[config.mk]
export PLATFORM = asap7
export DESIGN_NAME = ram_port_arbiter
export DESIGN_NICKNAME = d
export VERILOG_FILES = /design/src/rtl/ram_port_arbiter.sv
export SDC_FILE = /design/constraint.sdc
export NUM_CORES = 1
export LEC_CHECK = 0
export ABC_AREA = 1
export BUFFER_PORTS_ARGS = -buffer_cell BUFx4_ASAP7_75t_R
export CORE_AREA = 1.2 1.2 47.4 47.6
export CORNER = BC
export DETAILED_ROUTE_END_ITERATION = 12
export DIE_AREA = 0 0 48.6 48.8
export PLACE_DENSITY = 0.45
export SLEW_MARGIN = 20
export SYNTH_ARGS = -nofsm -noshare
export SYNTH_HDL_FRONTEND = slang
export SYNTH_SLANG_ARGS = --single-unit
[constraint.sdc]
# times in ps, capacitances in fF
create_clock -name clock -period 310 [get_ports clock]
set_clock_uncertainty 15 [all_clocks]
set_input_delay 46.5 -clock clock [delete_from_list [all_inputs] [get_ports clock]]
set_output_delay 46.5 -clock clock [all_outputs]
set_load 2 [all_outputs]
[src/rtl/ram_port_arbiter.sv]
// Round-robin arbiter sharing one RAM backend among fetch, stack-read and stack-write ports.
// Latency: start sampled -> mem_start next cycle; done pulses the cycle after mem_done is sampled.
// Backpressure: requesters hold start until done; a served flag blocks re-issue of a held request.
module ram_port_arbiter #(
    parameter int TIMEOUT = 255
) (
    input  logic         clock,
    input  logic         reset_n,
    input  logic         fetch_start,
    input  logic [15:0]  fetch_address,
    input  logic [15:0]  fetch_bytes,
    output logic [255:0] fetch_q,
    output logic         fetch_done,
    input  logic         stk_rd_start,
    input  logic [15:0]  stk_rd_address,
    input  logic [15:0]  stk_rd_bytes,
    output logic [255:0] stk_rd_q,
    output logic         stk_rd_done,
    input  logic         stk_wr_start,
    input  logic [15:0]  stk_wr_address,
    input  logic [15:0]  stk_wr_bytes,
    input  logic [255:0] stk_wr_data,
    output logic         stk_wr_done,
    output logic         mem_start,
    output logic         mem_we,
    output logic [15:0]  mem_address,
    output logic [15:0]  mem_bytes,
    output logic [255:0] mem_wdata,
    input  logic [255:0] mem_q,
    input  logic         mem_done,
    output logic [1:0]   grant,
    output logic         busy,
    output logic         timeout_err
);

    typedef enum logic [1:0] {
        IDLE    = 2'd0,
        ISSUE   = 2'd1,
        RELEASE = 2'd2
    } state_t;

    localparam logic [1:0] G_NONE   = 2'd0;
    localparam logic [1:0] G_FETCH  = 2'd1;
    localparam logic [1:0] G_STK_RD = 2'd2;
    localparam logic [1:0] G_STK_WR = 2'd3;

    // Abort fires on the TIMEOUT-th consecutive cycle without mem_done.
    localparam logic [7:0] TIMEOUT_LAST = 8'(TIMEOUT - 1);

    state_t      state;
    logic [1:0]  last_grant;
    logic [2:0]  served;
    logic [7:0]  cycle_cnt;
    logic [2:0]  starts;
    logic [2:0]  eligible;
    logic [2:0]  owner;
    logic [1:0]  pick;
    logic [15:0] pick_address;
    logic [15:0] pick_bytes;

    assign starts = {stk_wr_start, stk_rd_start, fetch_start};
    assign owner  = {grant == G_STK_WR, grant == G_STK_RD, grant == G_FETCH};
    assign busy   = (state != IDLE);

    // Eligible requesters: start held and not already served for this hold.
    always_comb begin
        eligible = starts & ~served;
    end

    // Round-robin search beginning with the port after the last winner.
    always_comb begin
        pick = G_NONE;
        case (last_grant)
            G_FETCH: begin
                if (eligible[1])      pick = G_STK_RD;
                else if (eligible[2]) pick = G_STK_WR;
                else if (eligible[0]) pick = G_FETCH;
            end
            G_STK_RD: begin
                if (eligible[2])      pick = G_STK_WR;
                else if (eligible[0]) pick = G_FETCH;
                else if (eligible[1]) pick = G_STK_RD;
            end
            default: begin
                if (eligible[0])      pick = G_FETCH;
                else if (eligible[1]) pick = G_STK_RD;
                else if (eligible[2]) pick = G_STK_WR;
            end
        endcase
    end

    // Request fields of the winning port.
    always_comb begin
        pick_address = fetch_address;
        pick_bytes   = fetch_bytes;
        case (pick)
            G_STK_RD: begin
                pick_address = stk_rd_address;
                pick_bytes   = stk_rd_bytes;
            end
            G_STK_WR: begin
                pick_address = stk_wr_address;
                pick_bytes   = stk_wr_bytes;
            end
            default: ;
        endcase
    end

    // Arbitration FSM with all backend and requester outputs registered.
    always_ff @(posedge clock or negedge reset_n) begin
        if (!reset_n) begin
            state       <= IDLE;
            mem_start   <= 1'b0;
            mem_we      <= 1'b0;
            mem_address <= '0;
            mem_bytes   <= '0;
            mem_wdata   <= '0;
            fetch_q     <= '0;
            stk_rd_q    <= '0;
            fetch_done  <= 1'b0;
            stk_rd_done <= 1'b0;
            stk_wr_done <= 1'b0;
            timeout_err <= 1'b0;
            grant       <= G_NONE;
            last_grant  <= G_STK_WR;
            served      <= '0;
            cycle_cnt   <= '0;
        end else begin
            fetch_done  <= 1'b0;
            stk_rd_done <= 1'b0;
            stk_wr_done <= 1'b0;
            timeout_err <= 1'b0;
            // A dropped start re-arms its port.
            served      <= served & starts;

            case (state)
                IDLE: begin
                    if (pick != G_NONE) begin
                        grant       <= pick;
                        last_grant  <= pick;
                        mem_start   <= 1'b1;
                        mem_we      <= (pick == G_STK_WR);
                        mem_address <= pick_address;
                        mem_bytes   <= pick_bytes;
                        if (pick == G_STK_WR) begin
                            mem_wdata <= stk_wr_data;
                        end
                        cycle_cnt   <= '0;
                        state       <= ISSUE;
                    end
                end

                ISSUE: begin
                    if (mem_done) begin
                        mem_start <= 1'b0;
                        if (grant == G_FETCH) begin
                            fetch_q <= mem_q;
                        end
                        if (grant == G_STK_RD) begin
                            stk_rd_q <= mem_q;
                        end
                        {stk_wr_done, stk_rd_done, fetch_done} <= owner;
                        served    <= (served | owner) & starts;
                        state     <= RELEASE;
                    end else if (cycle_cnt == TIMEOUT_LAST) begin
                        mem_start   <= 1'b0;
                        timeout_err <= 1'b1;
                        {stk_wr_done, stk_rd_done, fetch_done} <= owner;
                        state       <= RELEASE;
                    end else begin
                        cycle_cnt <= cycle_cnt + 8'd1;
                    end
                end

                RELEASE: begin
                    if (!mem_done) begin
                        grant <= G_NONE;
                        state <= IDLE;
                    end
                end

                default: state <= IDLE;
            endcase
        end
    end

endmodule
[asap7_excerpts/config.mk]
# Excerpt of asap7/config.mk
# The design's config.mk overrides what is set with ?=.
export DONT_USE_CELLS          = *x1p*_ASAP7* *xp*_ASAP7*
export DONT_USE_CELLS          += SDF* ICG*
export IO_PLACER_H             ?= M4
export IO_PLACER_V             ?= M5
export PLACE_DENSITY ?= 0.60
export MIN_ROUTING_LAYER       ?= M2
export MIN_CLK_ROUTING_LAYER   ?= M4
export MAX_ROUTING_LAYER       ?= M7
[asap7_excerpts/tech.lef]
# Excerpt of asap7/lef/asap7_tech_1x_201209.lef
LAYER M2
  TYPE ROUTING ;
  DIRECTION HORIZONTAL ;
  WIDTH 0.018 ;
  PITCH 0.045 0.036 ;
END M2
LAYER M3
  TYPE ROUTING ;
  DIRECTION VERTICAL ;
  PITCH 0.036 ;
  WIDTH 0.018 ;
END M3
LAYER M4
  TYPE ROUTING ;
  DIRECTION HORIZONTAL ;
  PITCH 0.048 ;
  WIDTH 0.024 ;
END M4
LAYER M5
  TYPE ROUTING ;
  DIRECTION VERTICAL ;
  PITCH 0.048 ;
  WIDTH 0.024 ;
END M5
LAYER M6
  TYPE ROUTING ;
  DIRECTION HORIZONTAL ;
  PITCH 0.064 ;
  WIDTH 0.032 ;
END M6
LAYER M7
  TYPE ROUTING ;
  DIRECTION VERTICAL ;
  PITCH 0.064 ;
  WIDTH 0.032 ;
  TYPE ROUTING ;
  DIRECTION VERTICAL ;
END M7
# Excerpt of asap7/lef/asap7sc7p5t_28_R_1x_220121a.lef
SITE asap7sc7p5t
  CLASS CORE ;
  SIZE 0.054 BY 0.270 ;
END asap7sc7p5t
[asap7_excerpts/setRC.tcl]
# Excerpt of asap7/setRC.tcl
# kohm/um and fF/um, for estimates until the routed wires are extracted.
set_layer_rc -layer M2 -resistance 4.62311E-02 -capacitance 1.84542E-01
set_layer_rc -layer M3 -resistance 3.63251E-02 -capacitance 1.53955E-01
set_layer_rc -layer M4 -resistance 2.03083E-02 -capacitance 1.89434E-01
set_layer_rc -layer M5 -resistance 1.93005E-02 -capacitance 1.71593E-01
set_layer_rc -layer M6 -resistance 1.18619E-02 -capacitance 1.76146E-01
set_layer_rc -layer M7 -resistance 1.25311E-02 -capacitance 1.47030E-01
set_wire_rc -signal -resistance 3.23151E-02 -capacitance 1.73323E-01
set_wire_rc -clock -resistance 5.13971E-02 -capacitance 1.44549E-01
[asap7_excerpts/cells.lib]
/* Excerpt of the cell library that the flow read, with its values unchanged. Cells: for some kinds
   of gate, the type with the most total area after synthesis of the first run. Some cells of the
   worst setup path after synthesis of the first run are included. Some of that path's arcs have
   their delay table, with only the index points near the path's slews and loads. All files have the
   units and conditions of the first. Other cells, attributes and tables are omitted. */
/* asap7/lib/NLDM/asap7sc7p5t_AO_RVT_FF_nldm_211120.lib.gz */
library (asap7sc7p5t_AO_RVT_FF_nldm_211120) {
  delay_model : table_lookup;
  capacitive_load_unit (1,ff);
  leakage_power_unit : "1pW";
  time_unit : "1ps";
  voltage_unit : "1V";
  nom_temperature : 0;
  nom_voltage : 0.77;
  operating_conditions (PVT_0P77V_0C) {
    process : 1;
    temperature : 0;
    voltage : 0.77;
  }
  cell (AO21x1_ASAP7_75t_R) {
    area : 0.08748;
    leakage_power () {
      value : 82.0151;
    }
    pin (Y) {
      direction : output;
      function : "(A1 * A2) + (B)";
    }
    pin (A1) {
      direction : input;
      capacitance : 0.620008;
    }
    pin (A2) {
      direction : input;
      capacitance : 0.634173;
    }
    pin (B) {
      direction : input;
      capacitance : 0.634463;
    }
  }
}
/* asap7/lib/NLDM/asap7sc7p5t_INVBUF_RVT_FF_nldm_220122.lib.gz */
library (asap7sc7p5t_INVBUF_RVT_FF_nldm_211120) {
  lu_table_template (delay_template_7x7_x1) {
    variable_1 : input_net_transition;
    variable_2 : total_output_net_capacitance;
  }
  cell (BUFx3_ASAP7_75t_R) {
    area : 0.08748;
    pin (Y) {
      direction : output;
      function : "A";
      timing () {
        related_pin : "A";
        timing_sense : positive_unate;
        timing_type : combinational;
        cell_fall (delay_template_7x7_x1) {
          index_1 ("20, 40");
          index_2 ("5.76, 11.52, 23.04");
          values ( \
            "21.196, 26.0084, 35.091", \
            "26.0286, 30.9357, 40.0614" \
          );
        }
      }
    }
    pin (A) {
      direction : input;
      capacitance : 0.693513;
    }
  }
  cell (INVx2_ASAP7_75t_R) {
    area : 0.05832;
    pin (Y) {
      direction : output;
      function : "!A";
      timing () {
        related_pin : "A";
        timing_sense : negative_unate;
        timing_type : combinational;
        cell_rise (delay_template_7x7_x1) {
          index_1 ("20, 40");
          index_2 ("1.44, 2.88");
          values ( \
            "8.25895, 11.2629", \
            "10.978, 14.9511" \
          );
        }
      }
    }
    pin (A) {
      direction : input;
      capacitance : 1.32045;
    }
  }
}
/* asap7/lib/NLDM/asap7sc7p5t_OA_RVT_FF_nldm_211120.lib.gz */
library (asap7sc7p5t_OA_RVT_FF_nldm_211120) {
  lu_table_template (delay_template_7x7_x1) {
    variable_1 : input_net_transition;
    variable_2 : total_output_net_capacitance;
  }
  cell (OAI21x1_ASAP7_75t_R) {
    area : 0.11664;
    pin (Y) {
      direction : output;
      function : "(!A1 * !A2) + (!B)";
      timing () {
        related_pin : "A2";
        timing_sense : negative_unate;
        timing_type : combinational;
        cell_rise (delay_template_7x7_x1) {
          index_1 ("5, 10, 20, 40, 80");
          index_2 ("0.72, 1.44, 2.88, 5.76");
          values ( \
            "7.62249, 9.5004, 13.1941, 20.5259", \
            "8.79694, 10.7015, 14.4116, 21.754", \
            "10.6223, 12.7978, 16.8088, 24.1873", \
            "13.2696, 15.9262, 20.5735, 28.794", \
            "17.2274, 20.5181, 26.2519, 36.0986" \
          );
        }
      }
    }
    pin (A1) {
      direction : input;
      capacitance : 1.23921;
    }
    pin (A2) {
      direction : input;
      capacitance : 1.07892;
    }
    pin (B) {
      direction : input;
      capacitance : 1.37889;
    }
  }
}
/* asap7/lib/NLDM/asap7sc7p5t_SIMPLE_RVT_FF_nldm_211120.lib.gz */
library (asap7sc7p5t_SIMPLE_RVT_FF_nldm_250407) {
  lu_table_template (delay_template_7x7) {
    variable_1 : input_net_transition;
    variable_2 : total_output_net_capacitance;
  }
  cell (NOR2x1_ASAP7_75t_R) {
    area : 0.08748;
    cell_leakage_power : 45.8729;
    leakage_power () {
      value : 45.8729;
    }
    pin (Y) {
      direction : output;
      function : "(!A * !B)";
    }
    pin (A) {
      direction : input;
      capacitance : 1.08944;
    }
    pin (B) {
      direction : input;
      capacitance : 1.10419;
    }
  }
  cell (NOR2x2_ASAP7_75t_R) {
    area : 0.1458;
    pin (Y) {
      direction : output;
      function : "(!A * !B)";
      timing () {
        related_pin : "B";
        timing_sense : negative_unate;
        timing_type : combinational;
        cell_fall (delay_template_7x7) {
          index_1 ("20, 40");
          index_2 ("2.88, 5.76, 11.52");
          values ( \
            "11.553, 15.7468, 22.679", \
            "14.6501, 20.1329, 28.7236" \
          );
        }
      }
    }
    pin (A) {
      direction : input;
      capacitance : 2.10831;
    }
    pin (B) {
      direction : input;
      capacitance : 2.22658;
    }
  }
}
/* asap7/lib/NLDM/asap7sc7p5t_SEQ_RVT_FF_nldm_220123.lib */
library (asap7sc7p5t_SEQ_RVT_FF_nldm_220123) {
  lu_table_template (delay_template_7x7) {
    variable_1 : input_net_transition;
    variable_2 : total_output_net_capacitance;
  }
  cell (DFFASRHQNx1_ASAP7_75t_R) {
    area : 0.37908;
    leakage_power () {
      value : 190.671;
    }
    pin (QN) {
      direction : output;
      function : "IQN";
      timing () {
        related_pin : "CLK";
        timing_sense : non_unate;
        timing_type : rising_edge;
        cell_fall (delay_template_7x7) {
          index_1 ("5, 10");
          index_2 ("1.44, 2.88");
          values ( \
            "40.4407, 46.7566", \
            "41.9779, 48.2945" \
          );
        }
      }
    }
    pin (CLK) {
      direction : input;
      capacitance : 0.503152;
    }
    pin (D) {
      direction : input;
      capacitance : 0.623429;
    }
    pin (RESETN) {
      direction : input;
      capacitance : 0.802909;
    }
    pin (SETN) {
      direction : input;
      capacitance : 1.16446;
    }
    ff (IQN,IQNN) {
      clear : "!SETN";
      clocked_on : "CLK";
      next_state : "!D";
      preset : "!RESETN";
    }
  }
}
==> Cells and area after synthesis of the first run, for the excerpt's cell types <==
{ "synth_cells_by_type": {"columns": ["lib_cell", "n", "total_area_um2"], "rows": [
  ["DFFASRHQNx1", 823, 311.983],
  ["NOR2x1", 590, 51.613],
  ["AO21x1", 517, 45.227],
  ["OAI21x1", 282, 32.892],
  ["BUFx3", 31, 2.712],
  ["NOR2x2", 1, 0.146],
  ["INVx2", 1, 0.058],
  ["other types (12)", 1503, 97.540],
  ["all cells", 3748, 542.172]
]} }

==> Cell delays on the worst setup path before layout of the first run <==
Ideal clock, no wire load.
{ "synth_launch": {"kind": "flip-flop to flip-flop", "launch_clk_at_ps": 0.0} }
{ "synth_arcs": {"columns": ["lib_cell", "arc", "edge_in_out", "input_slew_ps", "fanout", "load_cap_fF", "cell_delay_ps", "out_arrival_ps"], "rows": [
  ["DFFASRHQNx1", "CLK->QN", "rise->fall", 0.0, 2, 2.41, 43.2, 43.2],
  ["INVx2", "A->Y", "fall->rise", 24.3, 3, 2.82, 11.9, 55.1],
  ["NAND2x1", "B->Y", "rise->fall", 14.3, 2, 2.28, 10.9, 65.9],
  ["NAND2x1", "A->Y", "fall->rise", 15.5, 2, 2.17, 15.2, 81.2],
  ["AOI21x1", "A2->Y", "rise->fall", 19.4, 1, 0.58, 7.8, 89.0],
  ["BUFx2", "A->Y", "fall->fall", 14.0, 7, 6.75, 23.5, 112.5],
  ["OAI21x1", "A2->Y", "fall->rise", 19.7, 4, 5.30, 23.0, 135.4],
  ["NOR2x2", "B->Y", "rise->fall", 37.4, 9, 5.94, 19.8, 155.2],
  ["BUFx2", "A->Y", "fall->fall", 28.0, 10, 8.10, 29.0, 184.2],
  ["BUFx3", "A->Y", "fall->fall", 23.3, 10, 10.79, 26.2, 210.4],
  ["OAI21x1", "A2->Y", "fall->rise", 21.0, 1, 0.62, 10.5, 220.9]
]} }
{ "synth_capture": {"arrival_ps": 220.9, "required_time_ps": 279.7, "slack_ps": 58.9} }

==> flow_metrics.py, run 1 <==
metrics = {
    "outcome": {
        "status": "completed",
    },
    "logic_synthesis": {
        "synth_area_leaders": "DFFASRHQNx1 58%, NOR2x1 9.5%, AO21x1 8.3%, INVx1 7.2%, OAI21x1 6.1%",
        "ys_async_sr_fraction_pct": 100,
        "ys_top_cells_by_count": "892 x INVx1, 823 x DFFASRHQNx1, 590 x NOR2x1",
        "syn_inst": 3748,
        "yosysSeqAreaShare_pct": 57.5,
        "synth_flop_cell": "DFFASRHQNx1",
        "netlist_area_sq_um": 542,
        "synth_top_area_cell": "DFFASRHQNx1",
        "ys_types": 19,
        "avgSynthCellArea_sq_um": 0.145,
        "yosysWarnings": 1,
        "ys_seq_elements": 823,
        "synth_top_area_share_pct": 57.5,
        "yosysMostFrequentCell": "INVx1",
    },
    "power": {
        "p_leak_nw": 470,
        "power_density_nw_per_um2": 28900,
        "peakVddDrop_mv": 8.96,
        "p_total_mw": 26.6,
    },
    "floorplan": {
        "chipHeight_um": 48.8,
        "fp.dieW_um": 48.6,
        "die-area_sq_um": 2370,
        "core_area_sq_um": 2130,
        "rows": 171,
        "start_util_pct": 25.5,
        "io_pins": 1423,
    },
    "clock_tree": {
        "clock_sinks": 823,
        "cts-root-buf": "BUFx16f",
        "htree_levels": 2,
        "clk_latency_ps": 76,
        "cts.clk_slew.worst_paths_ps": 14,
        "cts_made_buffers": 47,
        "clockBufferDepth": 3,
        "cts_tree": "built",
    },
    "worst_hold_path": {
        "hp-class": "in -> reg",
        "whs_path_depth": 4,
    },
    "detailed_routing": {
        "first_iter_violations": 805,
        "route.antenna.remaining_nets": 0,
        "m4_length_mm": 3.53,
        "m3_length_mm": 10.1,
        "wl_mm": 22.9,
        "drc_errors": 0,
        "routed_via_density": 6.02,
        "avgRoutedWirePerCell_um": 2.65,
        "wl_m2_mm": 7.94,
        "drt_pass1_iterations": 4,
        "vias": 52013,
    },
    "global_routing": {
        "overflow": 0,
        "grt_pass1_vias": 43439,
        "grt_use_total_pct": 11.0,
        "grt_pass1_wl_mm": 31.0,
        "grt_max_degree": 87,
    },
    "cells_and_area": {
        "layout-drive-gt1-share_pct": 46.9,
        "fin_cells": 8637,
        "layout.nets": 8787,
        "area_growth_pct": 70.1,
        "final_area_sq_um": 922,
        "num_antenna_cells": 0,
    },
    "critical_path": {
        "cp_max_fo": 27,
        "start_kind": "flip-flop",
        "r2r_slack_ps": 10,
        "crit_type": "reg -> reg",
        "end_kind": "flip-flop",
        "worstPathRequired_ps": 355,
        "worst_ep_arrival_time_ps": 345,
        "rr_worst_depth": 11,
    },
    "placement": {
        "place_congestion": 0.615,
        "dp.cells": 6347,
        "io_buffers": 1422,
        "hpwlAfterDp_mm": 18.1,
        "placed_area_sq_um": 735,
    },
    "sta": {
        "max_freq_mhz": 3340,
        "worstMarginPinSlew_ps": 188,
        "relSlewSlack_pct": 41.2,
        "final_hold_viol_count": 0,
        "setup_viol_count_final": 0,
        "min_period_ps": 300,
        "fin_crit_sh_pct": 96.7,
        "finalMaxSlewViolations": 0,
        "tns_ps": 0,
    },
    "flow_run": {
        "cap_violations": 0,
    },
}
==> layer usage <==
layer,vias up,global-route usage (%),part of all wire (%)
M7,-,0,0
M3,3467,19.7,44
M6,0,0.0850,0
M2,28463,22.8,35
M1,19170,-,-
M5,12,4.41,5.7
M4,901,8.06,15
==> registers in the layout, indices dropped and copies added, names as in the netlist <==
name	cells
grant	2
mem_bytes	16
cycle_cnt	8
fetch_done	1
mem_address	16
stk_rd_q	256
mem_we	1
mem_wdata	256
state	2
fetch_q	256
mem_start	1
served	3
last_grant	2
timeout_err	1
stk_wr_done	1
stk_rd_done	1
==> layout make-up <==
type	instances	area [sq um]
multi-input combinational	1835	176
sequential	823	312
timing repair buffer	3750	320
tie	823	36.0
clock inverter	14	2.35
inverter	893	39.1
clock buffer	71	23.8
tap	428	12.5
fill	11561	1210
==> metrics by stage <==
| stage | setup WS [ps] | utilization (%) | hold WS, ps |
|---|---|---|---|
| finish | 10.3 | 43.3 | 7.31 |
| global placement | 17.6 | 34.5 | 22.9 |
| CTS | 1.90 | 40.2 | -41.6 |
| detailed placement | 16.0 | 34.5 | 23.0 |
| floorplan | 58.9 | - | 5.71 |
| global route | -0.251 | 43.3 | 0.0849 |
==> cells by family (layout without fill, tap and decap cells) <==
group | Yosys count | in the layout | synth area share [%]
AO/OA/AOI/OAI | 876 | 876 | 16.0
XOR/XNOR | 2 | 2 | 0.0592
buffers and inverters | 1089 | 4728 | 10.0
flip-flops | 823 | 823 | 57.5
other | 1 | 823 | 0.00807
AND/OR/NAND/NOR | 957 | 957 | 16.3
==> critical path: stages (launching register included) <==
cell and delay (ps):
DFFASRHQNx1 48, NAND2x1 22, NOR2x1 20, AOI21x1 18, OAI21x1 14, NOR2x2 15
BUFx6f 19, BUFx3 18, BUFx3 40, NAND2x1 15, OAI21x1 8, BUFx2 16
==> cells in the final DEF (no fill, tap or decap), types with 2 or more instances in the layout <==
master / count
OAI21x1: 282
NOR3x1: 64
OA21x2: 6
CKINVDCx12: 2
BUFx24: 44
BUFx2: 2208
AOI21x1: 71
NAND2x2: 2
AO21x1: 517
AND2x2: 4
DFFASRHQNx1: 823
BUFx16f: 5
NAND2x1: 281
BUFx4: 1422
INVx4: 3
INVx3: 5
BUFx3: 78
BUFx8: 8
XOR2x2: 2
AND3x1: 12
NOR2x1: 590
TIEHIx1: 823
BUFx6f: 46
INVx1: 892
AND3x4: 2
BUFx12: 9
INVx5: 2
==> report_power, final <==
| part | switching [mW] | internal [mW] |
|---|---|---|
| clock | 1.58 | 2.32 |
| sequential | 1.57 | 6.98 |
| combinational | 6.50 | 7.68 |
| total | 9.66 | 17.0 |
==> repair_timing <==
action                      CTS  global route
gates resized for setup       0             5
setup endpoints to repair     0            59
hold buffers               1290           910
hold endpoints to repair    898           383
setup buffers                 0             5
==> final timing paths <==
check                                from              to
max                             served[0]    mem_wdata[0]
max in group asynchronous         reset_n     fetch_q[43]
min                              mem_q[7]      fetch_q[7]
min in group asynchronous         reset_n   stk_rd_q[232]
max reg2reg                     served[0]    mem_wdata[0]
min reg2reg                mem_wdata[233]  mem_wdata[233]
Power figures use the tool's default switching activity.
==> run 2, diff against run 1 <==
--- a/config.mk
+++ b/config.mk
@@ -11,7 +11,7 @@
 export CORNER = BC
 export DETAILED_ROUTE_END_ITERATION = 12
 export DIE_AREA = 0 0 48.6 48.8
-export PLACE_DENSITY = 0.45
+export PLACE_DENSITY_LB_ADDON = 0.08
 export SLEW_MARGIN = 20
 export SYNTH_ARGS = -nofsm -noshare
 export SYNTH_HDL_FRONTEND = slang
==> run 2 against run 1 <==
Routed wire length is 2.0% lower; register-to-register slack gained 4 ps; hold slack worse by 0.56 ps; flip-flop and latch count did not move; critical endpoint is now mem_wdata[224]; first-iteration DRC count is 2.1% lower; largest cell class unchanged; sequential share of layout area fell by 0.15 points; power increased by 1.0%; global-route usage decreased by 0.25 points; worst setup slack better by 4.0 ps; combinational power hardly changed; largest power group unchanged; cell area increased by 0.45%; fmax rose by 1.4%.
==> flow_metrics.py, run 2 (synthesized netlist as in run 1, its figures left out) <==
metrics = {
    "outcome": {
        "status": "completed",
    },
    "clock_tree": {
        "cts_tree": "built",
        "cts.clk_slew.worst_paths_ps": 18,
        "cts-root-buf": "BUFx16f",
        "clockBufferDepth": 3,
        "clock_sinks": 823,
        "htree_levels": 2,
        "cts_made_buffers": 48,
        "cts_resized": 0,
        "clk_latency_ps": 78,
    },
    "cells_and_area": {
        "fillerInstances": 12026,
        "layout-drive-gt1-share_pct": 47.2,
        "final_cell_mix": "2234 x BUFx2, 1421 x BUFx4, 892 x INVx1, 823 x DFFASRHQNx1, 823 x TIEHIx1",
        "num_antenna_cells": 0,
        "layout_commonest_cell": "BUFx2",
        "layout.nets": 8824,
        "area_growth_pct": 70.9,
        "reg.largest.list": "fetch_q x256, mem_wdata x256, stk_rd_q x256",
    },
    "global_routing": {
        "grt_pass1_wl_mm": 30.4,
        "grt_max_degree": 84,
        "overflow": 0,
        "grt_pass1_vias": 43602,
        "grt_use_total_pct": 10.8,
    },
    "critical_path": {
        "end_kind": "flip-flop",
        "worst_ep_arrival_time_ps": 338,
        "worstPathRequired_ps": 352,
        "rr_worst_depth": 12,
        "cp_max_fo": 15,
        "crit_type": "reg -> reg",
        "r2r-start": "served[0]",
        "cp-startpoint": "served[0]",
        "start_kind": "flip-flop",
        "r2r-end": "mem_wdata[224]",
        "r2r_slack_ps": 14,
        "cp-endpoint": "mem_wdata[224]",
    },
    "power": {
        "power_density_nw_per_um2": 29100,
        "p_total_mw": 26.9,
        "p_int_mw": 17.3,
        "power.share.combinational_pct": 53.4,
        "switching_share_pct": 35.9,
        "p_leak_nw": 475,
        "switching_power_mw": 9.66,
        "seqPwrFrac_pct": 31.8,
        "pwr-share-clk_pct": 14.8,
        "peakVddDrop_mv": 7.89,
    },
    "sta": {
        "min_period_ps": 296,
        "fin_crit_sh_pct": 95.4,
        "max_freq_mhz": 3380,
        "setup_slack_ps": 14.3,
        "setup_viol_count_final": 0,
        "final_hold_viol_count": 0,
        "finalMaxSlewViolations": 0,
        "worstMarginPinSlew_ps": 243,
        "tns_ps": 0,
        "rsz0062_at_grt": "false",
        "relSlewSlack_pct": 24.1,
    },
    "flow_run": {
        "cap_violations": 0,
    },
    "floorplan": {
        "fp.dieW_um": 48.6,
        "start_util_pct": 25.5,
        "die-area_sq_um": 2370,
        "io_pins": 1423,
        "core_area_sq_um": 2130,
        "chipHeight_um": 48.8,
        "rows": 171,
    },
    "detailed_routing": {
        "vias": 51381,
        "drc_errors": 0,
        "route.antenna.remaining_nets": 0,
        "first_iter_violations": 788,
        "wl_mm": 22.4,
        "avgRoutedWirePerCell_um": 2.58,
        "drt_pass1_iterations": 4,
        "routed_via_density": 5.92,
    },
    "placement": {
        "hpwlAfterDp_mm": 17.6,
        "place_congestion": 0.596,
        "io_buffers": 1422,
        "place_ws_ps": 23.2,
    },
    "worst_hold_path": {
        "worstHoldStart": "mem_q[244]",
        "hp-class": "in -> reg",
    },
}
==> run 2: final cells by class <==
cell class,instances,area [sq um],area share [%]
clock inverters,12,1.25,0.135
clock buffers,75,25.0,2.70
flip-flops and latches,823,312,33.7
tie cells,823,36.0,3.89
inverters,893,39.1,4.22
repair buffers,3786,325,35.0
multi-input cells,1835,176,19.0
well taps,428,12.5,1.35
==> run 2: metrics by stage <==
| stage | util, % | std cells | cell area, sq um | hold slack, ps |
|---|---|---|---|---|
| after detailed placement | 34.6 | 6355 | 737 | 23.0 |
| final | 43.5 | 8675 | 926 | 6.76 |
| after global routing | 43.5 | 8675 | 926 | 0.530 |
| after floorplan | - | 4570 | 578 | 5.71 |
| after CTS | 40.3 | 7733 | 857 | -41.1 |
| after global placement | 34.6 | 6355 | 737 | 23.0 |
==> run 2: timing repair <==
item,4_1_cts,5_1_grt
endpoints found under the hold margin,1149,432
hold buffers,1291,934
setup endpoints to repair,0,127
setup buffers,0,7
==> run 2: metal layers <==
layer  GRT usage (%)  up-vias  part of all wire [%]  wire length (um)
M1                 -    19245                     -                 -
M2              22.7    28104                    36              8070
M3              19.6     3176                    45              9980
M4              7.38      852                    14              3190
M5              4.00        4                   5.2              1170
M6                 0        0                     0                 0
M7                 0        -                     0                 0
==> run 2: how the worst min path moves through the flow <==
stage                          end  slack [ps]  cells past startpoint
floorplan            last_grant[0]           6                      0
global placement    mem_wdata[105]          23                      1
finish               stk_rd_q[244]           7                      4
global route         stk_rd_q[244]         0.5                      4
detailed placement   mem_wdata[15]          23                      1
CTS                  stk_rd_q[138]         -41                      2
==> run 2: power groups by stage <==
stage | Combinational [mW] | Clock [mW] | Sequential, mW
after global routing | 15.1 | 4.17 | 8.68
after global placement | 12.1 | 0 | 8.64
after detailed placement | 12.1 | 0 | 8.63
after floorplan | 6.76 | 0 | 8.42
after CTS | 13.6 | 4.04 | 8.56
final | 14.4 | 3.98 | 8.56
==> run 2: critical path, cell delays in order (launching register included) <==
cell         delay (ps)
DFFASRHQNx1          46
NAND2x1              19
NOR2x1               19
AOI21x1              18
OAI21x1              14
NOR2x2               15
BUFx6f               19
BUFx6f               22
BUFx6f               24
NAND2x1               8
BUFx2                15
OAI21x1               5
BUFx2                15
==> run 3, diff against run 2 <==
--- a/config.mk
+++ b/config.mk
@@ -7,11 +7,13 @@
 export LEC_CHECK = 0
 export ABC_AREA = 1
 export BUFFER_PORTS_ARGS = -buffer_cell BUFx4_ASAP7_75t_R
+export CAP_MARGIN = 10
 export CORE_AREA = 1.2 1.2 47.4 47.6
 export CORNER = BC
 export DETAILED_ROUTE_END_ITERATION = 12
 export DIE_AREA = 0 0 48.6 48.8
 export PLACE_DENSITY_LB_ADDON = 0.08
+export RECOVER_POWER = 25
 export SLEW_MARGIN = 20
 export SYNTH_ARGS = -nofsm -noshare
 export SYNTH_HDL_FRONTEND = slang
==> run 3 against run 2 <==
The flow now finishes with violations (max-slew violations); combinational power about the same; fmax is 0.20% lower; power is essentially flat; sequential power is essentially flat; critical path depth is the same; clock-buffer cell count unchanged; via count barely moved; hold slack lost 0.20 ps; worst setup slack worse by 0.60 ps; core utilization about the same; register-to-register slack about the same.
==> flow_metrics.py, run 3 (synthesized netlist as in run 1, its figures left out) <==
metrics = {
    "worst_hold_path": {
        "hold_path_end": "stk_rd_q[244]",
        "whs_path_depth": 4,
        "worstHoldStart": "mem_q[244]",
        "hp-class": "in -> reg",
    },
    "clock_tree": {
        "clockBufferDepth": 3,
        "cts_tree": "built",
        "clock_sinks": 823,
        "cts_made_buffers": 48,
        "cts-root-buf": "BUFx16f",
        "cts.clk_slew.worst_paths_ps": 19,
        "htree_levels": 2,
        "clk_latency_ps": 78,
    },
    "power": {
        "switching_power_mw": 9.66,
        "seqPwrFrac_pct": 31.8,
        "pwr-share-clk_pct": 14.8,
        "switching_share_pct": 35.9,
        "p_leak_nw": 474,
        "peakVddDrop_mv": 7.89,
        "p_int_mw": 17.3,
        "power_density_nw_per_um2": 29100,
        "power.share.combinational_pct": 53.4,
    },
    "critical_path": {
        "cp_max_fo": 15,
        "r2r-end": "mem_wdata[224]",
        "rr_worst_depth": 12,
        "crit_type": "reg -> reg",
        "r2r_slack_ps": 14,
        "start_kind": "flip-flop",
        "worstPathRequired_ps": 352,
        "cpMaxStageDelayCell": "DFFASRHQNx1",
        "crit_chain": "NAND2x1 -> NOR2x1 -> AOI21x1 -> OAI21x1 -> NOR2x2 -> BUFx6f -> BUFx6f -> BUFx6f -> NAND2x1 -> BUFx2 -> OAI21x1 -> BUFx2",
        "worst_ep_arrival_time_ps": 338,
        "cpLargestDelayFamily": "buffers and inverters",
        "max_stage_delay_ps": 47,
        "end_kind": "flip-flop",
        "crit_buf_inv": 5,
        "r2r-start": "served[0]",
        "crit_path_frequent_cell": "BUFx6f",
    },
    "global_routing": {
        "grt_use_total_pct": 10.8,
        "grt_pass1_vias": 43602,
        "overflow": 0,
        "grt_max_degree": 84,
        "grt_pass1_wl_mm": 30.4,
    },
    "sta": {
        "final_hold_viol_count": 0,
        "min_period_ps": 296,
        "rsz0062_at_grt": "false",
        "fin_crit_sh_pct": 95.6,
        "max_freq_mhz": 3380,
        "finalMaxSlewViolations": 18,
        "worstMarginPinSlew_ps": 334,
        "tns_ps": 0,
        "whs_ps": 6.56,
        "setup_viol_count_final": 0,
        "relSlewSlack_pct": -4.41,
    },
    "cells_and_area": {
        "final_cell_mix": "2255 x BUFx2, 1421 x BUFx4, 892 x INVx1, 823 x DFFASRHQNx1, 823 x TIEHIx1",
        "area_growth_pct": 70.7,
        "layout_commonest_cell": "BUFx2",
        "multi_input_area_sq_um": 176,
        "num_antenna_cells": 0,
        "layout-drive-gt1-share_pct": 47.2,
        "reg.largest.list": "fetch_q x256, mem_wdata x256, stk_rd_q x256",
        "layout.nets": 8824,
        "regArea_sq_um": 312,
        "fillerInstances": 12035,
    },
    "floorplan": {
        "start_util_pct": 25.5,
        "chipHeight_um": 48.8,
        "io_pins": 1423,
        "fp.dieW_um": 48.6,
        "die-area_sq_um": 2370,
        "rows": 171,
        "core_area_sq_um": 2130,
    },
    "outcome": {
        "status": "finished, violations left",
        "violations": "max-slew violations",
    },
    "placement": {
        "io_buffers": 1422,
        "hpwlAfterDp_mm": 17.6,
        "place_congestion": 0.596,
    },
    "detailed_routing": {
        "routed_via_density": 5.92,
        "wl_m2_mm": 8.09,
        "first_iter_violations": 753,
        "m4_length_mm": 3.18,
        "wl_mm": 22.4,
        "vias": 51397,
        "m3_length_mm": 9.97,
        "avgRoutedWirePerCell_um": 2.58,
        "drc_errors": 0,
        "route.antenna.remaining_nets": 0,
        "drt_pass1_iterations": 4,
    },
    "flow_run": {
        "cap_violations": 0,
    },
}
==> run 3: cell count changes in the layout (fill, tap and decap cells not counted) <==
cell	delta
BUFx6f	-7
BUFx12	-1
BUFx2	+21
BUFx3	-13
==> run 3: layer usage <==
layer  vias up  part of all wire [%]  track usage [%]
M1       19245                     -                -
M2       28114                    36             22.7
M3        3176                    44             19.6
M4         858                    14             7.38
M5           4                   5.2             4.00
M6           0                     0                0
M7           -                     0                0
==> run 3: worst reg2reg max path: stages (launching register included) <==
cell,delay [ps]
DFFASRHQNx1,47
NAND2x1,19
NOR2x1,20
AOI21x1,18
OAI21x1,14
NOR2x2,16
BUFx6f,23
BUFx6f,29
BUFx6f,31
NAND2x1,10
BUFx2,15
OAI21x1,5
BUFx2,15
==> run 3: worst max path at each step <==
| stage | endpoint | cells past startpoint | from | slack [ps] |
|---|---|---|---|---|
| global placement | mem_wdata[208] | 9 | stk_wr_start | 24 |
| finish | mem_wdata[224] | 12 | served[0] | 14 |
| floorplan | mem_wdata[185] | 10 | last_grant[1] | 59 |
| detailed placement | mem_wdata[226] | 9 | stk_wr_start | 23 |
| global route | mem_wdata[156] | 13 | last_grant[1] | 1 |
| CTS | mem_wdata[156] | 11 | served[0] | 4 |
==> run 3: layout make-up <==
type / count / share of cell area, %
clock buffer: 75 / 2.70
clock inverter: 12 / 0.135
sequential: 823 / 33.7
timing repair buffer: 3786 / 35.0
tie: 823 / 3.89
multi-input combinational: 1835 / 19.0
tap: 428 / 1.35
inverter: 893 / 4.22
==> run 3: power by group through the flow <==
stage	Combinational (mW)	Sequential [mW]	Clock, mW
6_report	14.4	8.57	3.99
5_1_grt	15.1	8.69	4.17
3_5_place_dp	12.1	8.63	0
2_1_floorplan	6.76	8.42	0
4_1_cts	13.6	8.56	4.04
3_3_place_gp	12.1	8.64	0
==> run 3: metrics by stage <==
step	power (mW)	setup slack, ps	utilization (%)	std cells	area, sq um
2_1_floorplan	15.2	58.9	-	4570	578
3_3_place_gp	20.8	23.7	34.6	6355	737
3_5_place_dp	20.8	23.2	34.6	6355	737
4_1_cts	26.2	4.34	40.3	7733	857
5_1_grt	27.9	1.06	43.5	8675	926
6_report	26.9	13.7	43.5	8675	926
==> run 3: what timing repair did <==
item / in CTS / in global routing
setup buffers: 0 / 7
hold buffers: 1291 / 934
hold endpoints to repair: 1149 / 432
endpoints found under the setup margin: 0 / 127
resized for setup: 0 / 0
